## src/rtl/scrisc16_pkg.sv

```systemverilog
// SCRISC-16 shared definitions: instruction field positions, opcodes, ALU codes
// and the packed records carried by the issue and result registers.
package scrisc16_pkg;

    localparam int OP_HI    = 15;
    localparam int OP_LO    = 12;
    localparam int RD_HI    = 11;
    localparam int RD_LO    = 9;
    localparam int RS_HI    = 8;
    localparam int RS_LO    = 6;
    localparam int RT_HI    = 5;
    localparam int RT_LO    = 3;
    localparam int IMM_HI   = 5;
    localparam int IMM_LO   = 0;
    localparam int BR_CC_HI = 11;
    localparam int BR_CC_LO = 10;
    localparam int BR_UNSIG = 9;

    localparam logic [3:0] OP_NOP  = 4'h0;
    localparam logic [1:0] OP_SHx  = 2'b01;
    localparam logic [1:0] OP_BWx  = 2'b10;
    localparam logic [3:0] OP_ADD  = 4'hC;
    localparam logic [3:0] OP_SUB  = 4'hD;
    localparam logic [3:0] OP_ADDI = 4'hE;
    localparam logic [3:0] OP_BR   = 4'hF;

    localparam logic [3:0] ALUC_ZERO = 4'b0000;
    localparam logic [3:0] ALUC_ADD  = 4'b1100;
    localparam logic [3:0] ALUC_SUB  = 4'b1101;

    typedef struct packed {
        logic [3:0]  aluc;
        logic [1:0]  alub;
        logic        unsig;
        logic        use_imm;
        logic        we;
        logic        br;
        logic        illegal;
        logic [2:0]  rd;
        logic [2:0]  rs;
        logic [2:0]  rt;
        logic [15:0] imm;
    } dec_t;

    typedef struct packed {
        logic [15:0] a;
        logic [15:0] b;
        logic [3:0]  aluc;
        logic [1:0]  alub;
        logic        unsig;
        logic [2:0]  rd;
        logic        we;
        logic        br;
        logic        illegal;
    } iss_t;

    typedef struct packed {
        logic [15:0] data;
        logic [2:0]  rd;
        logic        we;
        logic        br;
        logic        taken;
        logic        illegal;
    } res_t;

    function automatic logic [15:0] sext6(input logic [5:0] v);
        return {{10{v[5]}}, v};
    endfunction

endpackage

```

## src/rtl/alu_op_decode.sv

```systemverilog
// Combinational SCRISC-16 instruction decode into ALU control and writeback flags.
// Zero latency; no handshake of its own.
module alu_op_decode
    import scrisc16_pkg::*;
(
    input  logic [15:0] instr,
    output dec_t        dec
);

    logic [3:0] op;
    assign op = instr[OP_HI:OP_LO];

    always_comb begin
        dec      = '0;
        dec.aluc = ALUC_ZERO;
        dec.rd   = instr[RD_HI:RD_LO];
        dec.rs   = instr[RS_HI:RS_LO];
        dec.rt   = instr[RT_HI:RT_LO];
        dec.imm  = sext6(instr[IMM_HI:IMM_LO]);
        case (op[3:2])
            OP_SHx, OP_BWx: begin
                dec.aluc = op;
                dec.we   = 1'b1;
            end
            2'b11: begin
                case (op)
                    OP_ADD: begin
                        dec.aluc = ALUC_ADD;
                        dec.we   = 1'b1;
                    end
                    OP_SUB: begin
                        dec.aluc = ALUC_SUB;
                        dec.we   = 1'b1;
                    end
                    OP_ADDI: begin
                        dec.aluc    = ALUC_ADD;
                        dec.use_imm = 1'b1;
                        dec.we      = 1'b1;
                    end
                    OP_BR: begin
                        dec.aluc  = ALUC_SUB;
                        dec.alub  = instr[BR_CC_HI:BR_CC_LO];
                        dec.unsig = instr[BR_UNSIG];
                        dec.br    = 1'b1;
                    end
                    default: ;
                endcase
            end
            default: dec.illegal = (op != OP_NOP);
        endcase
        // r0 is hardwired; suppress any write aimed at it
        if (dec.rd == 3'd0) dec.we = 1'b0;
    end

endmodule

```

## src/rtl/alu_issue_stage.sv

```systemverilog
// Issue (S1) and result (S2) registers around the SCRISC-16 ALU; 2-edge latency, 1/cycle.
// Full valid/ready backpressure, in_ready combinational; ALU_ISSUE_BYPASS_EN adds operand forwarding.
module alu_issue_stage
    import scrisc16_pkg::*;
(
    input  logic        clk,
    input  logic        rst,
    input  logic        in_valid,
    output logic        in_ready,
    input  logic [15:0] in_instr,
    input  logic [15:0] in_rs_val,
    input  logic [15:0] in_rt_val,
    output logic [15:0] alu_a,
    output logic [15:0] alu_b,
    output logic [3:0]  alu_ALUC,
    output logic [1:0]  alu_ALUB,
    output logic        alu_Unsig,
    input  logic [15:0] alu_out,
    input  logic        alu_check,
    output logic        res_valid,
    input  logic        res_ready,
    output logic [15:0] res_data,
    output logic [2:0]  res_rd,
    output logic        res_we,
    output logic        res_br,
    output logic        res_taken,
    output logic        res_illegal
);

    dec_t        dec;
    iss_t        s1;
    iss_t        s1_next;
    res_t        s2;
    logic        s1_valid;
    logic        s1_load;
    logic        s2_load;
    logic [15:0] rs_op;
    logic [15:0] rt_op;

    alu_op_decode u_decode (
        .instr (in_instr),
        .dec   (dec)
    );

    assign s2_load  = s1_valid && (!res_valid || res_ready);
    assign in_ready = !s1_valid || !res_valid || res_ready;
    assign s1_load  = in_valid && in_ready;

`ifdef ALU_ISSUE_BYPASS_EN
    // The S1 entry is younger than S2, so its pending result takes precedence.
    function automatic logic [15:0] fwd(
        input logic [2:0]  idx,
        input logic [15:0] dflt,
        input logic        s1_hit_en,
        input logic [2:0]  s1_rd,
        input logic [15:0] s1_dat,
        input logic        s2_hit_en,
        input logic [2:0]  s2_rd,
        input logic [15:0] s2_dat
    );
        if (idx == 3'd0)                  return dflt;
        if (s1_hit_en && s1_rd == idx)    return s1_dat;
        if (s2_hit_en && s2_rd == idx)    return s2_dat;
        return dflt;
    endfunction

    assign rs_op = fwd(dec.rs, in_rs_val, s1_valid && s1.we, s1.rd, alu_out,
                       res_valid && s2.we, s2.rd, s2.data);
    assign rt_op = fwd(dec.rt, in_rt_val, s1_valid && s1.we, s1.rd, alu_out,
                       res_valid && s2.we, s2.rd, s2.data);
`else
    logic unused_idx;
    assign unused_idx = ^{dec.rs, dec.rt};
    assign rs_op      = in_rs_val;
    assign rt_op      = in_rt_val;
`endif

    always_comb begin
        s1_next         = '0;
        s1_next.a       = rs_op;
        s1_next.b       = dec.use_imm ? dec.imm : rt_op;
        s1_next.aluc    = dec.aluc;
        s1_next.alub    = dec.alub;
        s1_next.unsig   = dec.unsig;
        s1_next.rd      = dec.rd;
        s1_next.we      = dec.we;
        s1_next.br      = dec.br;
        s1_next.illegal = dec.illegal;
    end

    always_ff @(posedge clk or posedge rst) begin
        if (rst) begin
            s1_valid  <= 1'b0;
            s1        <= '0;
            res_valid <= 1'b0;
            s2        <= '0;
        end else begin
            if (s1_load) begin
                s1_valid <= 1'b1;
                s1       <= s1_next;
            end else if (s2_load) begin
                s1_valid <= 1'b0;
            end
            if (s2_load) begin
                res_valid    <= 1'b1;
                s2.data      <= alu_out;
                s2.rd        <= s1.rd;
                s2.we        <= s1.we;
                s2.br        <= s1.br;
                s2.taken     <= alu_check && s1.br;
                s2.illegal   <= s1.illegal;
            end else if (res_ready) begin
                res_valid <= 1'b0;
            end
        end
    end

    assign alu_a       = s1.a;
    assign alu_b       = s1.b;
    assign alu_ALUC    = s1.aluc;
    assign alu_ALUB    = s1.alub;
    assign alu_Unsig   = s1.unsig;
    assign res_data    = s2.data;
    assign res_rd      = s2.rd;
    assign res_we      = s2.we;
    assign res_br      = s2.br;
    assign res_taken   = s2.taken;
    assign res_illegal = s2.illegal;

endmodule
```

## config.mk

```make
export PLATFORM = asap7
export DESIGN_NAME = alu_issue_stage
export DESIGN_NICKNAME = d
export VERILOG_FILES = /design/src/rtl/scrisc16_pkg.sv /design/src/rtl/alu_op_decode.sv /design/src/rtl/alu_issue_stage.sv
export SDC_FILE = /design/constraint.sdc
export NUM_CORES = 1
export LEC_CHECK = 0
export BUFFER_PORTS_ARGS = -buffer_cell BUFx2_ASAP7_75t_R
export CORE_MARGIN = 1
export CORE_UTILIZATION = 30
export CORNER = BC
export CTS_BUF_LIST = BUFx4_ASAP7_75t_R BUFx8_ASAP7_75t_R
export DETAILED_ROUTE_END_ITERATION = 12
export GPL_TIMING_DRIVEN = 0
export PLACE_DENSITY = 0.58
export SYNTH_ARGS = -nofsm -noshare
export SYNTH_HDL_FRONTEND = slang
export SYNTH_SLANG_ARGS = --single-unit
```

## constraint.sdc

```tcl
# times in ps, capacitances in fF
create_clock -name clk -period 380 [get_ports clk]
set_clock_uncertainty 20 [all_clocks]
set_input_delay 19 -clock clk [delete_from_list [all_inputs] [get_ports clk]]
set_output_delay 19 -clock clk [all_outputs]
set_load 0.5 [all_outputs]
```

==> impl_metrics.env, run 1 <==
export IMPL_slew_headroom=0.781
export IMPL_max_cap_violations=0
export IMPL_dieArea_um2=234
export IMPL_antenna_left=0
export IMPL_initial_core_util=0.310
export IMPL_wl_m4_um=129
export IMPL_cts_resized=0
export IMPL_insertion_delay_ps=47
export IMPL_dieWidth_um=15.3
export IMPL_drt_iter0_drc=62
export IMPL_rows=48
export IMPL_drt_pass1_iter_count=3
export IMPL_cts_num_sinks=70
export IMPL_setup_viol=0
export IMPL_yosys_top_cells_area="DFFASRHQNx1 (50%), OA21x2 (11%), OA31x2 (7.0%)"
export IMPL_htree_levels=3
export IMPL_power_switching_uw=228
export IMPL_cts_tree="done"
export IMPL_antennaDiodeCount=0
export IMPL_holdPathEnd="alu_b[0]"
export IMPL_synth_seq_cells=70
export IMPL_finalMaxSlewViolations=0
export IMPL_rsz0062_at_grt="no"
export IMPL_p_int_uw=567
export IMPL_grt_pass1_wl_um=2070
export IMPL_min_from="in_instr[0]"
export IMPL_gp_congestion=0.532
export IMPL_highest_layer="M5"
export IMPL_rr_worst_depth=6
export IMPL_wire_per_inst_um=1.54
export IMPL_r2r_slack_ps=163
export IMPL_peakVddDrop_uv=2420
export IMPL_grt_max_degree=41
export IMPL_synth_top_cell_by_area="DFFASRHQNx1"
export IMPL_p_per_area_nw_per_um2=9380
export IMPL_synth_cell_type_count=24
export IMPL_coreArea_um2=171
export IMPL_power_uw=795
export IMPL_pwr_share_comb=0.375
export IMPL_drive_above_1_share=0.665
export IMPL_hold_viol_final=0
export IMPL_root_buffer="BUFx4"
export IMPL_avgSynthCellArea_um2=0.142
export IMPL_min_period_over_period=0.571
export IMPL_required_ps=393
export IMPL_yosysMostFrequentCell="INVx1"
export IMPL_status="completed"
export IMPL_finalSetupTns_ps=0
export IMPL_drcViolationCount=0
export IMPL_layout_nets=851
export IMPL_synthTopCellsByCount="INVx1 (71), DFFASRHQNx1 (70), OA21x2 (59)"
export IMPL_die_h_um=15.3
export IMPL_routed_wl_um=1360
export IMPL_end_kind="flip-flop"
export IMPL_crit_type="reg -> reg"
export IMPL_grt_pass1_vias=4489
export IMPL_dp_hpwl_um=912
export IMPL_r2r_end="alu_b[2]"
export IMPL_numPortBuffers=127
export IMPL_hold_class="in -> reg"
export IMPL_seqPwrFrac=0.378
export IMPL_synth_ff_type="DFFASRHQNx1"
export IMPL_worst_path_max_fanout=10
export IMPL_regToRegStartpoint="res_valid"
export IMPL_seq_area_frac_synth=0.500
export IMPL_cp_data_arrival_time_ps=230
export IMPL_cts_buffers=9
export IMPL_synth_cells=374
export IMPL_start_kind="flip-flop"
export IMPL_wirelength_m2_um=525
export IMPL_overflow=0
export IMPL_clk_pin_slew_ps=17
export IMPL_syn_cell_area_um2=53.1
export IMPL_switching_share=0.287
export IMPL_layout_min_cycle_time_ps=217
export IMPL_hold_path_cell_count=5
export IMPL_syn2layout_area_growth_pct=59.6
export IMPL_wl_m3_um=654
export IMPL_clkPwrFrac=0.247
export IMPL_viasPerCell=5.27
export IMPL_yosysWarnings=1
export IMPL_worstMarginPinSlew_ps=70.1
export IMPL_synth_top_area_frac=0.500
export IMPL_ios=133
export IMPL_track_usage=0.0705
export IMPL_fmax_mhz=4610
export IMPL_async_flop_share=1.00
export IMPL_setup_worst_path_start="res_valid"
export IMPL_vias=4656
export IMPL_cts_path_max_buffers=2
export IMPL_p_leak_nw=43.3
routing by layer:
| layer | vias to the layer above | track usage |
|---|---|---|
| M4 | 67 | 0.0286 |
| M1 | 1887 | - |
| M3 | 223 | 0.141 |
| M6 | 0 | 0 |
| M5 | 0 | 0.0251 |
| M2 | 2479 | 0.151 |
| M7 | - | 0 |
state kept, by name, indices dropped and copies added, names as in the netlist:
name	count
alu_a	16
s1	6
res_taken	1
res_illegal	1
res_data	16
res_rd	3
s1_valid	1
alu_ALUC	4
res_we	1
alu_Unsig	1
res_br	1
alu_ALUB	2
alu_b	16
res_valid	1
layout by cell type (no fill, tap or decap), types with 2 or more instances in the layout:
cell type / netlist / final
BUFx4: 0 / 11
OAI21x1: 3 / 3
NOR2x1: 4 / 4
BUFx6f: 4 / 4
OA31x2: 17 / 17
OR3x1: 22 / 22
TIEHIx1: 1 / 70
BUFx8: 0 / 2
AOI21x1: 2 / 2
OA21x2: 59 / 59
AO21x1: 7 / 7
DFFASRHQNx1: 70 / 70
AND3x1: 11 / 11
BUFx2: 50 / 377
OA211x2: 2 / 2
INVx1: 71 / 70
OR2x2: 38 / 38
INVx2: 0 / 3
BUFx3: 5 / 5
power by group through the flow:
stage / sequential [mW] / combinational, mW / clock (mW)
CTS: 0.301 / 0.284 / 0.199
finish: 0.301 / 0.298 / 0.196
global placement: 0.309 / 0.238 / 0
floorplan: 0.307 / 0.166 / 0
detailed placement: 0.307 / 0.241 / 0
global route: 0.302 / 0.314 / 0.207
worst max path at each step:
stage,to,slack (ps),cells past startpoint
after floorplan,alu_b[10],194,5
final,alu_b[2],163,6
after detailed placement,alu_b[2],180,5
after global placement,alu_a[5],163,2
after global routing,alu_b[2],158,6
after CTS,alu_b[2],165,6
what timing repair did:
| action | CTS | global route |
|---|---|---|
| hold endpoints to repair | 94 | 44 |
| hold buffers | 137 | 63 |
| setup buffers | 0 | 0 |
metrics by stage:
stage / setup slack, ps / hold WS [ps] / utilization / cells / instance area (um^2)
global placement: 163 / 11.4 / 0.398 / 666 / 68.2
detailed placement: 180 / 12.1 / 0.400 / 667 / 68.5
CTS: 165 / -23.8 / 0.468 / 820 / 80.2
floorplan: 194 / -5.34 / - / 443 / 56.1
global route: 158 / 0.301 / 0.495 / 883 / 84.8
finish: 163 / 1.64 / 0.495 / 883 / 84.8
cells by family after synthesis:
logic type | Yosys count | synth area share
and+or+nand+nor | 81 | 0.138
other | 1 | 0.000823
DFF | 70 | 0.500
xor gates and xnor gates | 1 | 0.00302
buffers and inverters | 131 | 0.149
AOI/OAI and AO/OA | 90 | 0.210
critical path: stages, from the launching register on:
cell and delay, ps:
DFFASRHQNx1 58, OR3x1 29, BUFx6f 15, NAND2x2 18, BUFx6f 22, OA31x2 24, BUFx2 13
cell type report:
| cell class | count | area [um^2] |
|---|---|---|
| Sequential cell | 70 | 26.5 |
| Timing Repair Buffer | 328 | 24.2 |
| Inverter | 71 | 3.12 |
| Fill cell | 865 | 86.7 |
| Buffer | 60 | 4.78 |
| Clock inverter | 3 | 0.219 |
| Tap cell | 96 | 2.80 |
| Multi-Input combinational cell | 172 | 18.6 |
| Tie cell | 70 | 3.06 |
| Clock buffer | 13 | 1.47 |
Power figures use the tool's default switching activity.
==> run 2: changes to the inputs <==
--- a/config.mk
+++ b/config.mk
@@ -12,7 +12,7 @@
 export CTS_BUF_LIST = BUFx4_ASAP7_75t_R BUFx8_ASAP7_75t_R
 export DETAILED_ROUTE_END_ITERATION = 12
 export GPL_TIMING_DRIVEN = 0
-export PLACE_DENSITY = 0.58
+export PLACE_DENSITY = 0.6
 export SYNTH_ARGS = -nofsm -noshare
 export SYNTH_HDL_FRONTEND = slang
 export SYNTH_SLANG_ARGS = --single-unit
==> constraint.sdc (replaced) <==
# times in ps, capacitances in fF
create_clock -name clk -period 197 [get_ports clk]
set_clock_uncertainty 20 [all_clocks]
set_input_delay 9.85 -clock clk [delete_from_list [all_inputs] [get_ports clk]]
set_output_delay 9.85 -clock clk [all_outputs]
set_load 0.5 [all_outputs]
==> run 2 against run 1 <==
Against the previous run: cell count rose by 5.4%; design area rose by 4.6%; via count rose by 6.2%; register-to-register slack got worse by 160 ps; count of clock-buffer cells in the layout fell by 4; critical path depth did not move; die area did not move; critical endpoint is now alu_Unsig; largest cell class unchanged; highest routed layer unchanged.
==> impl_metrics.env, run 2 (same netlist as run 1, synthesis figures left out) <==
export IMPL_finalSetupTns_ps=0
export IMPL_start_kind="flip-flop"
export IMPL_vias=4946
export IMPL_max_cap_violations=0
export IMPL_grt_pass1_wl_um=2130
export IMPL_track_usage=0.0720
export IMPL_min_period_over_period=0.989
export IMPL_drt_iter0_drc=45
export IMPL_htree_levels=3
export IMPL_drcViolationCount=0
export IMPL_end_kind="flip-flop"
export IMPL_clk_pin_slew_ps=19
export IMPL_ios=133
export IMPL_setup_viol=0
export IMPL_layout_commonest_cell="BUFx2"
export IMPL_critical_path_n_buffers_inverters=3
export IMPL_cpLargestDelayFamily="buffers and inverters"
export IMPL_cts_buffers=9
export IMPL_slowest_stage="DFFASRHQNx1"
export IMPL_p_int_mw=1.04
export IMPL_coreArea_um2=171
export IMPL_peakVddDrop_uv=4280
export IMPL_die_h_um=15.3
export IMPL_dieWidth_um=15.3
export IMPL_antennaDiodeCount=0
export IMPL_wl_m4_um=139
export IMPL_layout_common_cells="BUFx2 (412), INVx1 (70), DFFASRHQNx1 (70), TIEHIx1 (70), OA21x2 (59)"
export IMPL_grt_pass1_vias=4679
export IMPL_cts_tree="done"
export IMPL_wirelength_m2_um=542
export IMPL_status="completed"
export IMPL_worstMarginPinSlew_ps=101
export IMPL_layout_nets=899
export IMPL_layout_min_cycle_time_ps=195
export IMPL_worst_path_max_fanout=5
export IMPL_switching_share=0.309
export IMPL_root_buffer="BUFx4"
export IMPL_drive_above_1_share=0.683
export IMPL_crit_top_cell="BUFx6f"
export IMPL_pwr_share_comb=0.389
export IMPL_seqCellArea_um2=26.5
export IMPL_rows=48
export IMPL_cp_data_arrival_time_ps=208
export IMPL_grt_max_degree=41
export IMPL_syn2layout_area_growth_pct=67.1
export IMPL_hold_viol_final=0
export IMPL_slowest_delay_ps=44
export IMPL_insertion_delay_ps=47
export IMPL_power_switching_uw=467
export IMPL_dp_cells=667
export IMPL_rsz0062_at_grt="yes"
export IMPL_antenna_left=0
export IMPL_wire_per_inst_um=1.59
export IMPL_required_ps=211
export IMPL_path_cells="BUFx6f > OR3x1 > BUFx6f > NAND2x1 > BUFx2 > AO21x1"
export IMPL_overflow=0
export IMPL_initial_core_util=0.310
export IMPL_routed_wl_um=1480
export IMPL_finalMaxSlewViolations=0
export IMPL_fmax_mhz=5130
export IMPL_dieArea_um2=234
export IMPL_wl_m3_um=738
export IMPL_drt_pass1_iter_count=4
export IMPL_dp_hpwl_um=911
export IMPL_fillCellCount=856
export IMPL_cts_path_max_buffers=2
export IMPL_gp_congestion=0.541
export IMPL_numPortBuffers=127
export IMPL_power_mw=1.51
export IMPL_slew_headroom=0.685
export IMPL_hold_class="in -> reg"
export IMPL_cts_num_sinks=70
export IMPL_p_leak_nw=46.1
export IMPL_crit_type="reg -> reg"
export IMPL_multiInputGateArea_um2=18.7
export IMPL_p_per_area_nw_per_um2=17000
export IMPL_instances_no_fill=931
export IMPL_clkPwrFrac=0.228
export IMPL_viasPerCell=5.31
export IMPL_highest_layer="M5"
export IMPL_seqPwrFrac=0.384
export IMPL_hold_ws_ps=2.26
run 2: area by class of cell:
cell class | count | area share
inverter | 71 | 0.0352
sequential | 70 | 0.299
multi-input combinational | 173 | 0.211
clock inverter | 7 | 0.00887
tie | 70 | 0.0345
buffer | 60 | 0.0557
timing repair buffer | 375 | 0.314
clock buffer | 9 | 0.0104
tap | 96 | 0.0315
run 2: through the flow:
step	utilization	cell area [um^2]	worst slack [ps]
after CTS	0.471	80.8	-1.79
after detailed placement	0.400	68.5	-4.84
final	0.518	88.7	2.22
after global routing	0.518	88.7	-0.929
after global placement	0.398	68.2	-11.4
after floorplan	-	56.1	10.9
run 2: power by group through the flow:
| stage | Combinational [mW] | Sequential [mW] | Clock, mW |
|---|---|---|---|
| finish | 0.587 | 0.580 | 0.344 |
| global route | 0.617 | 0.582 | 0.372 |
| CTS | 0.534 | 0.580 | 0.353 |
| detailed placement | 0.465 | 0.593 | 0 |
| global placement | 0.459 | 0.596 | 0 |
| floorplan | 0.320 | 0.592 | 0 |
run 2: worst register-to-register path, delay by kind of cell, from the launching register on:
| kind | cells | stage delay (ps) |
|---|---|---|
| AOI/OAI and AO/OA | 1 | 17 |
| buffers and inverters | 3 | 57 |
| and+or+nand+nor | 2 | 43 |
| DFF | 1 | 44 |
run 2: worst paths after layout:
check / startpoint / end / slack (ps) / cells past startpoint
max: s1_valid / alu_Unsig / 2 / 6
max reg2reg: s1_valid / alu_Unsig / 2 / 6
min reg2reg: res_taken / res_taken / 19 / 1
max in group asynchronous: rst / alu_b[0] / 104 / 7
min in group asynchronous: rst / s1_valid / 4 / 7
min: in_rt_val[15] / alu_b[15] / 2 / 6
run 2: routing by layer:
metal	vias to the layer above	GRT usage
M1	1984	-
M2	2620	0.153
M3	271	0.145
M4	71	0.0272
M5	0	0.0285
M6	0	0
M7	-	0
run 2: timing repair:
action,4_1_cts,5_1_grt
endpoints found under the hold margin,94,47
setup buffers,4,2
pin swaps,2,14
endpoints found under the setup margin,35,44
cloned,0,4
gates resized for setup,0,13
hold buffers,140,98
==> run 3: changes to the inputs <==
--- a/config.mk
+++ b/config.mk
@@ -6,7 +6,6 @@
 export NUM_CORES = 1
 export LEC_CHECK = 0
 export BUFFER_PORTS_ARGS = -buffer_cell BUFx2_ASAP7_75t_R
-export CORE_MARGIN = 1
 export CORE_UTILIZATION = 30
 export CORNER = BC
 export CTS_BUF_LIST = BUFx4_ASAP7_75t_R BUFx8_ASAP7_75t_R
==> constraint.sdc (replaced) <==
# times in ps, capacitances in fF
create_clock -name clk -period 197 [get_ports clk]
set_clock_uncertainty 20 [all_clocks]
set_input_delay 19.7 -clock clk [delete_from_list [all_inputs] [get_ports clk]]
set_output_delay 19.7 -clock clk [all_outputs]
set_load 0.5 [all_outputs]
==> run 3 against run 2 <==
Against the previous run: cell count is 4.8% lower; largest cell class unchanged; routed wire length is 7.0% lower; worst hold slack hardly changed; fmax is 0.13% lower; count of clock-buffer cells in the layout stayed put.
==> impl_metrics.env, run 3 (same netlist as run 1, synthesis figures left out) <==
export IMPL_status="completed"
export IMPL_cts_tree="done"
export IMPL_setup_ws_ps=1.97
export IMPL_die_h_um=15.3
export IMPL_dp_hpwl_um=911
export IMPL_setup_viol=0
export IMPL_htree_levels=3
export IMPL_p_per_area_nw_per_um2=17400
export IMPL_seqCellArea_um2=26.5
export IMPL_hold_class="in -> reg"
export IMPL_r2r_end="alu_b[2]"
export IMPL_gp_congestion=0.541
export IMPL_crit_end="alu_b[2]"
export IMPL_cts_num_sinks=70
export IMPL_cp_data_arrival_time_ps=210
export IMPL_antennaDiodeCount=0
export IMPL_multiInputGateArea_um2=18.7
export IMPL_layout_common_cells="BUFx2 (371), INVx1 (70), DFFASRHQNx1 (70), TIEHIx1 (70), OA21x2 (59)"
export IMPL_rows=48
export IMPL_drive_above_1_share=0.667
export IMPL_track_usage=0.0716
export IMPL_numPortBuffers=127
export IMPL_end_kind="flip-flop"
export IMPL_dieArea_um2=234
export IMPL_min_period_over_period=0.990
export IMPL_coreArea_um2=171
export IMPL_grt_pass1_vias=4661
export IMPL_viasPerCell=5.34
export IMPL_regToRegStartpoint="s1_valid"
export IMPL_r2r_slack_ps=2
export IMPL_cpLargestDelayFamily="simple AND/OR/NAND/NOR gates"
export IMPL_routed_wl_um=1380
export IMPL_power_mw=1.48
export IMPL_power_switching_uw=458
export IMPL_slowest_delay_ps=44
export IMPL_drt_iter0_drc=58
export IMPL_grt_max_degree=41
export IMPL_clkPwrFrac=0.231
export IMPL_place_ws_ps=-4.84
export IMPL_max_cap_violations=0
export IMPL_wl_m3_um=671
export IMPL_worstMarginPinSlew_ps=97.9
export IMPL_hold_viol_final=0
export IMPL_wirelength_m2_um=507
export IMPL_drcViolationCount=0
export IMPL_dieWidth_um=15.3
export IMPL_slew_headroom=0.694
export IMPL_crit_top_cell="BUFx6f"
export IMPL_antenna_left=0
export IMPL_critical_path_n_buffers_inverters=2
export IMPL_worst_path_stages=5
export IMPL_setup_worst_path_start="s1_valid"
export IMPL_layout_min_cycle_time_ps=195
export IMPL_wl_m4_um=137
export IMPL_syn2layout_area_growth_pct=60.3
export IMPL_layout_commonest_cell="BUFx2"
export IMPL_crit_type="reg -> reg"
export IMPL_vias=4734
export IMPL_worst_path_max_fanout=10
export IMPL_seqPwrFrac=0.390
export IMPL_finalMaxSlewViolations=0
export IMPL_path_cells="BUFx6f > OR3x2 > NAND2x2 > BUFx6f > OA31x2"
export IMPL_slowest_stage="DFFASRHQNx1"
export IMPL_cts_buffers=9
export IMPL_wire_per_inst_um=1.55
export IMPL_switching_share=0.308
export IMPL_hold_ws_ps=2.30
export IMPL_layout_nets=854
export IMPL_fillCellCount=852
export IMPL_start_kind="flip-flop"
export IMPL_overflow=0
export IMPL_drt_pass1_iter_count=3
export IMPL_pwr_share_comb=0.378
export IMPL_rr_worst_depth=5
export IMPL_p_leak_nw=43.3
export IMPL_p_int_mw=1.03
export IMPL_peakVddDrop_uv=4120
export IMPL_grt_pass1_wl_um=2120
export IMPL_fmax_mhz=5130
export IMPL_rsz0062_at_grt="yes"
export IMPL_root_buffer="BUFx4"
export IMPL_ios=133
export IMPL_finalSetupTns_ps=0
export IMPL_insertion_delay_ps=47
export IMPL_required_ps=212
export IMPL_clk_pin_slew_ps=19
export IMPL_cts_path_max_buffers=2
export IMPL_initial_core_util=0.310
-- run 3: cell count changes in the layout (fill, tap and decap cells not counted), sizes merged --
cell | before | now
BUF | 444 | 400
NAND2 | 3 | 2
-- run 3: worst reg2reg max path: stages (launching register included) --
cell and delay (ps):
DFFASRHQNx1 44, BUFx6f 16, OR3x2 30, NAND2x2 21, BUFx6f 24, OA31x2 27
-- run 3: through the flow --
step | util | cell area, um^2 | instances
2_1_floorplan | - | 56.1 | 443
3_3_place_gp | 0.398 | 68.2 | 666
3_5_place_dp | 0.400 | 68.5 | 667
4_1_cts | 0.470 | 80.6 | 825
5_1_grt | 0.496 | 85.1 | 886
6_report | 0.496 | 85.1 | 886
-- run 3: area by class of cell --
| type | count | share of cell area |
|---|---|---|
| sequential | 70 | 0.312 |
| timing repair buffer | 332 | 0.289 |
| multi-input combinational | 172 | 0.219 |
| buffer | 59 | 0.0548 |
| inverter | 71 | 0.0367 |
| tie | 70 | 0.0360 |
| tap | 96 | 0.0329 |
| clock buffer | 9 | 0.0108 |
| clock inverter | 7 | 0.00925 |
-- run 3: what timing repair did --
action / 4_1_cts / 5_1_grt
hold buffers: 138 / 59
pin swaps: 1 / 4
endpoints found under the hold margin: 94 / 36
resized for setup: 1 / 3
setup buffers: 5 / 2
setup endpoints to repair: 35 / 38
-- run 3: layer usage --
| layer | part of all wire | track usage |
|---|---|---|
| M2 | 0.37 | 0.149 |
| M3 | 0.49 | 0.144 |
| M4 | 0.10 | 0.0287 |
| M5 | 0.043 | 0.0285 |
| M6 | 0 | 0 |
| M7 | 0 | 0 |
-- run 3: power by group through the flow --
stage	registers (mW)	logic, mW	clock network [mW]
after floorplan	0.592	0.320	0
after global placement	0.596	0.459	0
after detailed placement	0.593	0.465	0
after CTS	0.580	0.535	0.353
after global routing	0.582	0.591	0.370
final	0.579	0.562	0.344
-- run 3: worst min-delay path by stage --
| stage | depth (start not counted) | startpoint | endpoint |
|---|---|---|---|
| floorplan | 1 | res_ready | res_valid |
| global placement | 2 | res_ready | res_valid |
| detailed placement | 2 | res_ready | res_valid |
| CTS | 3 | in_instr[4] | alu_b[4] |
| global route | 5 | alu_out[15] | res_data[15] |
| finish | 5 | alu_out[15] | res_data[15] |
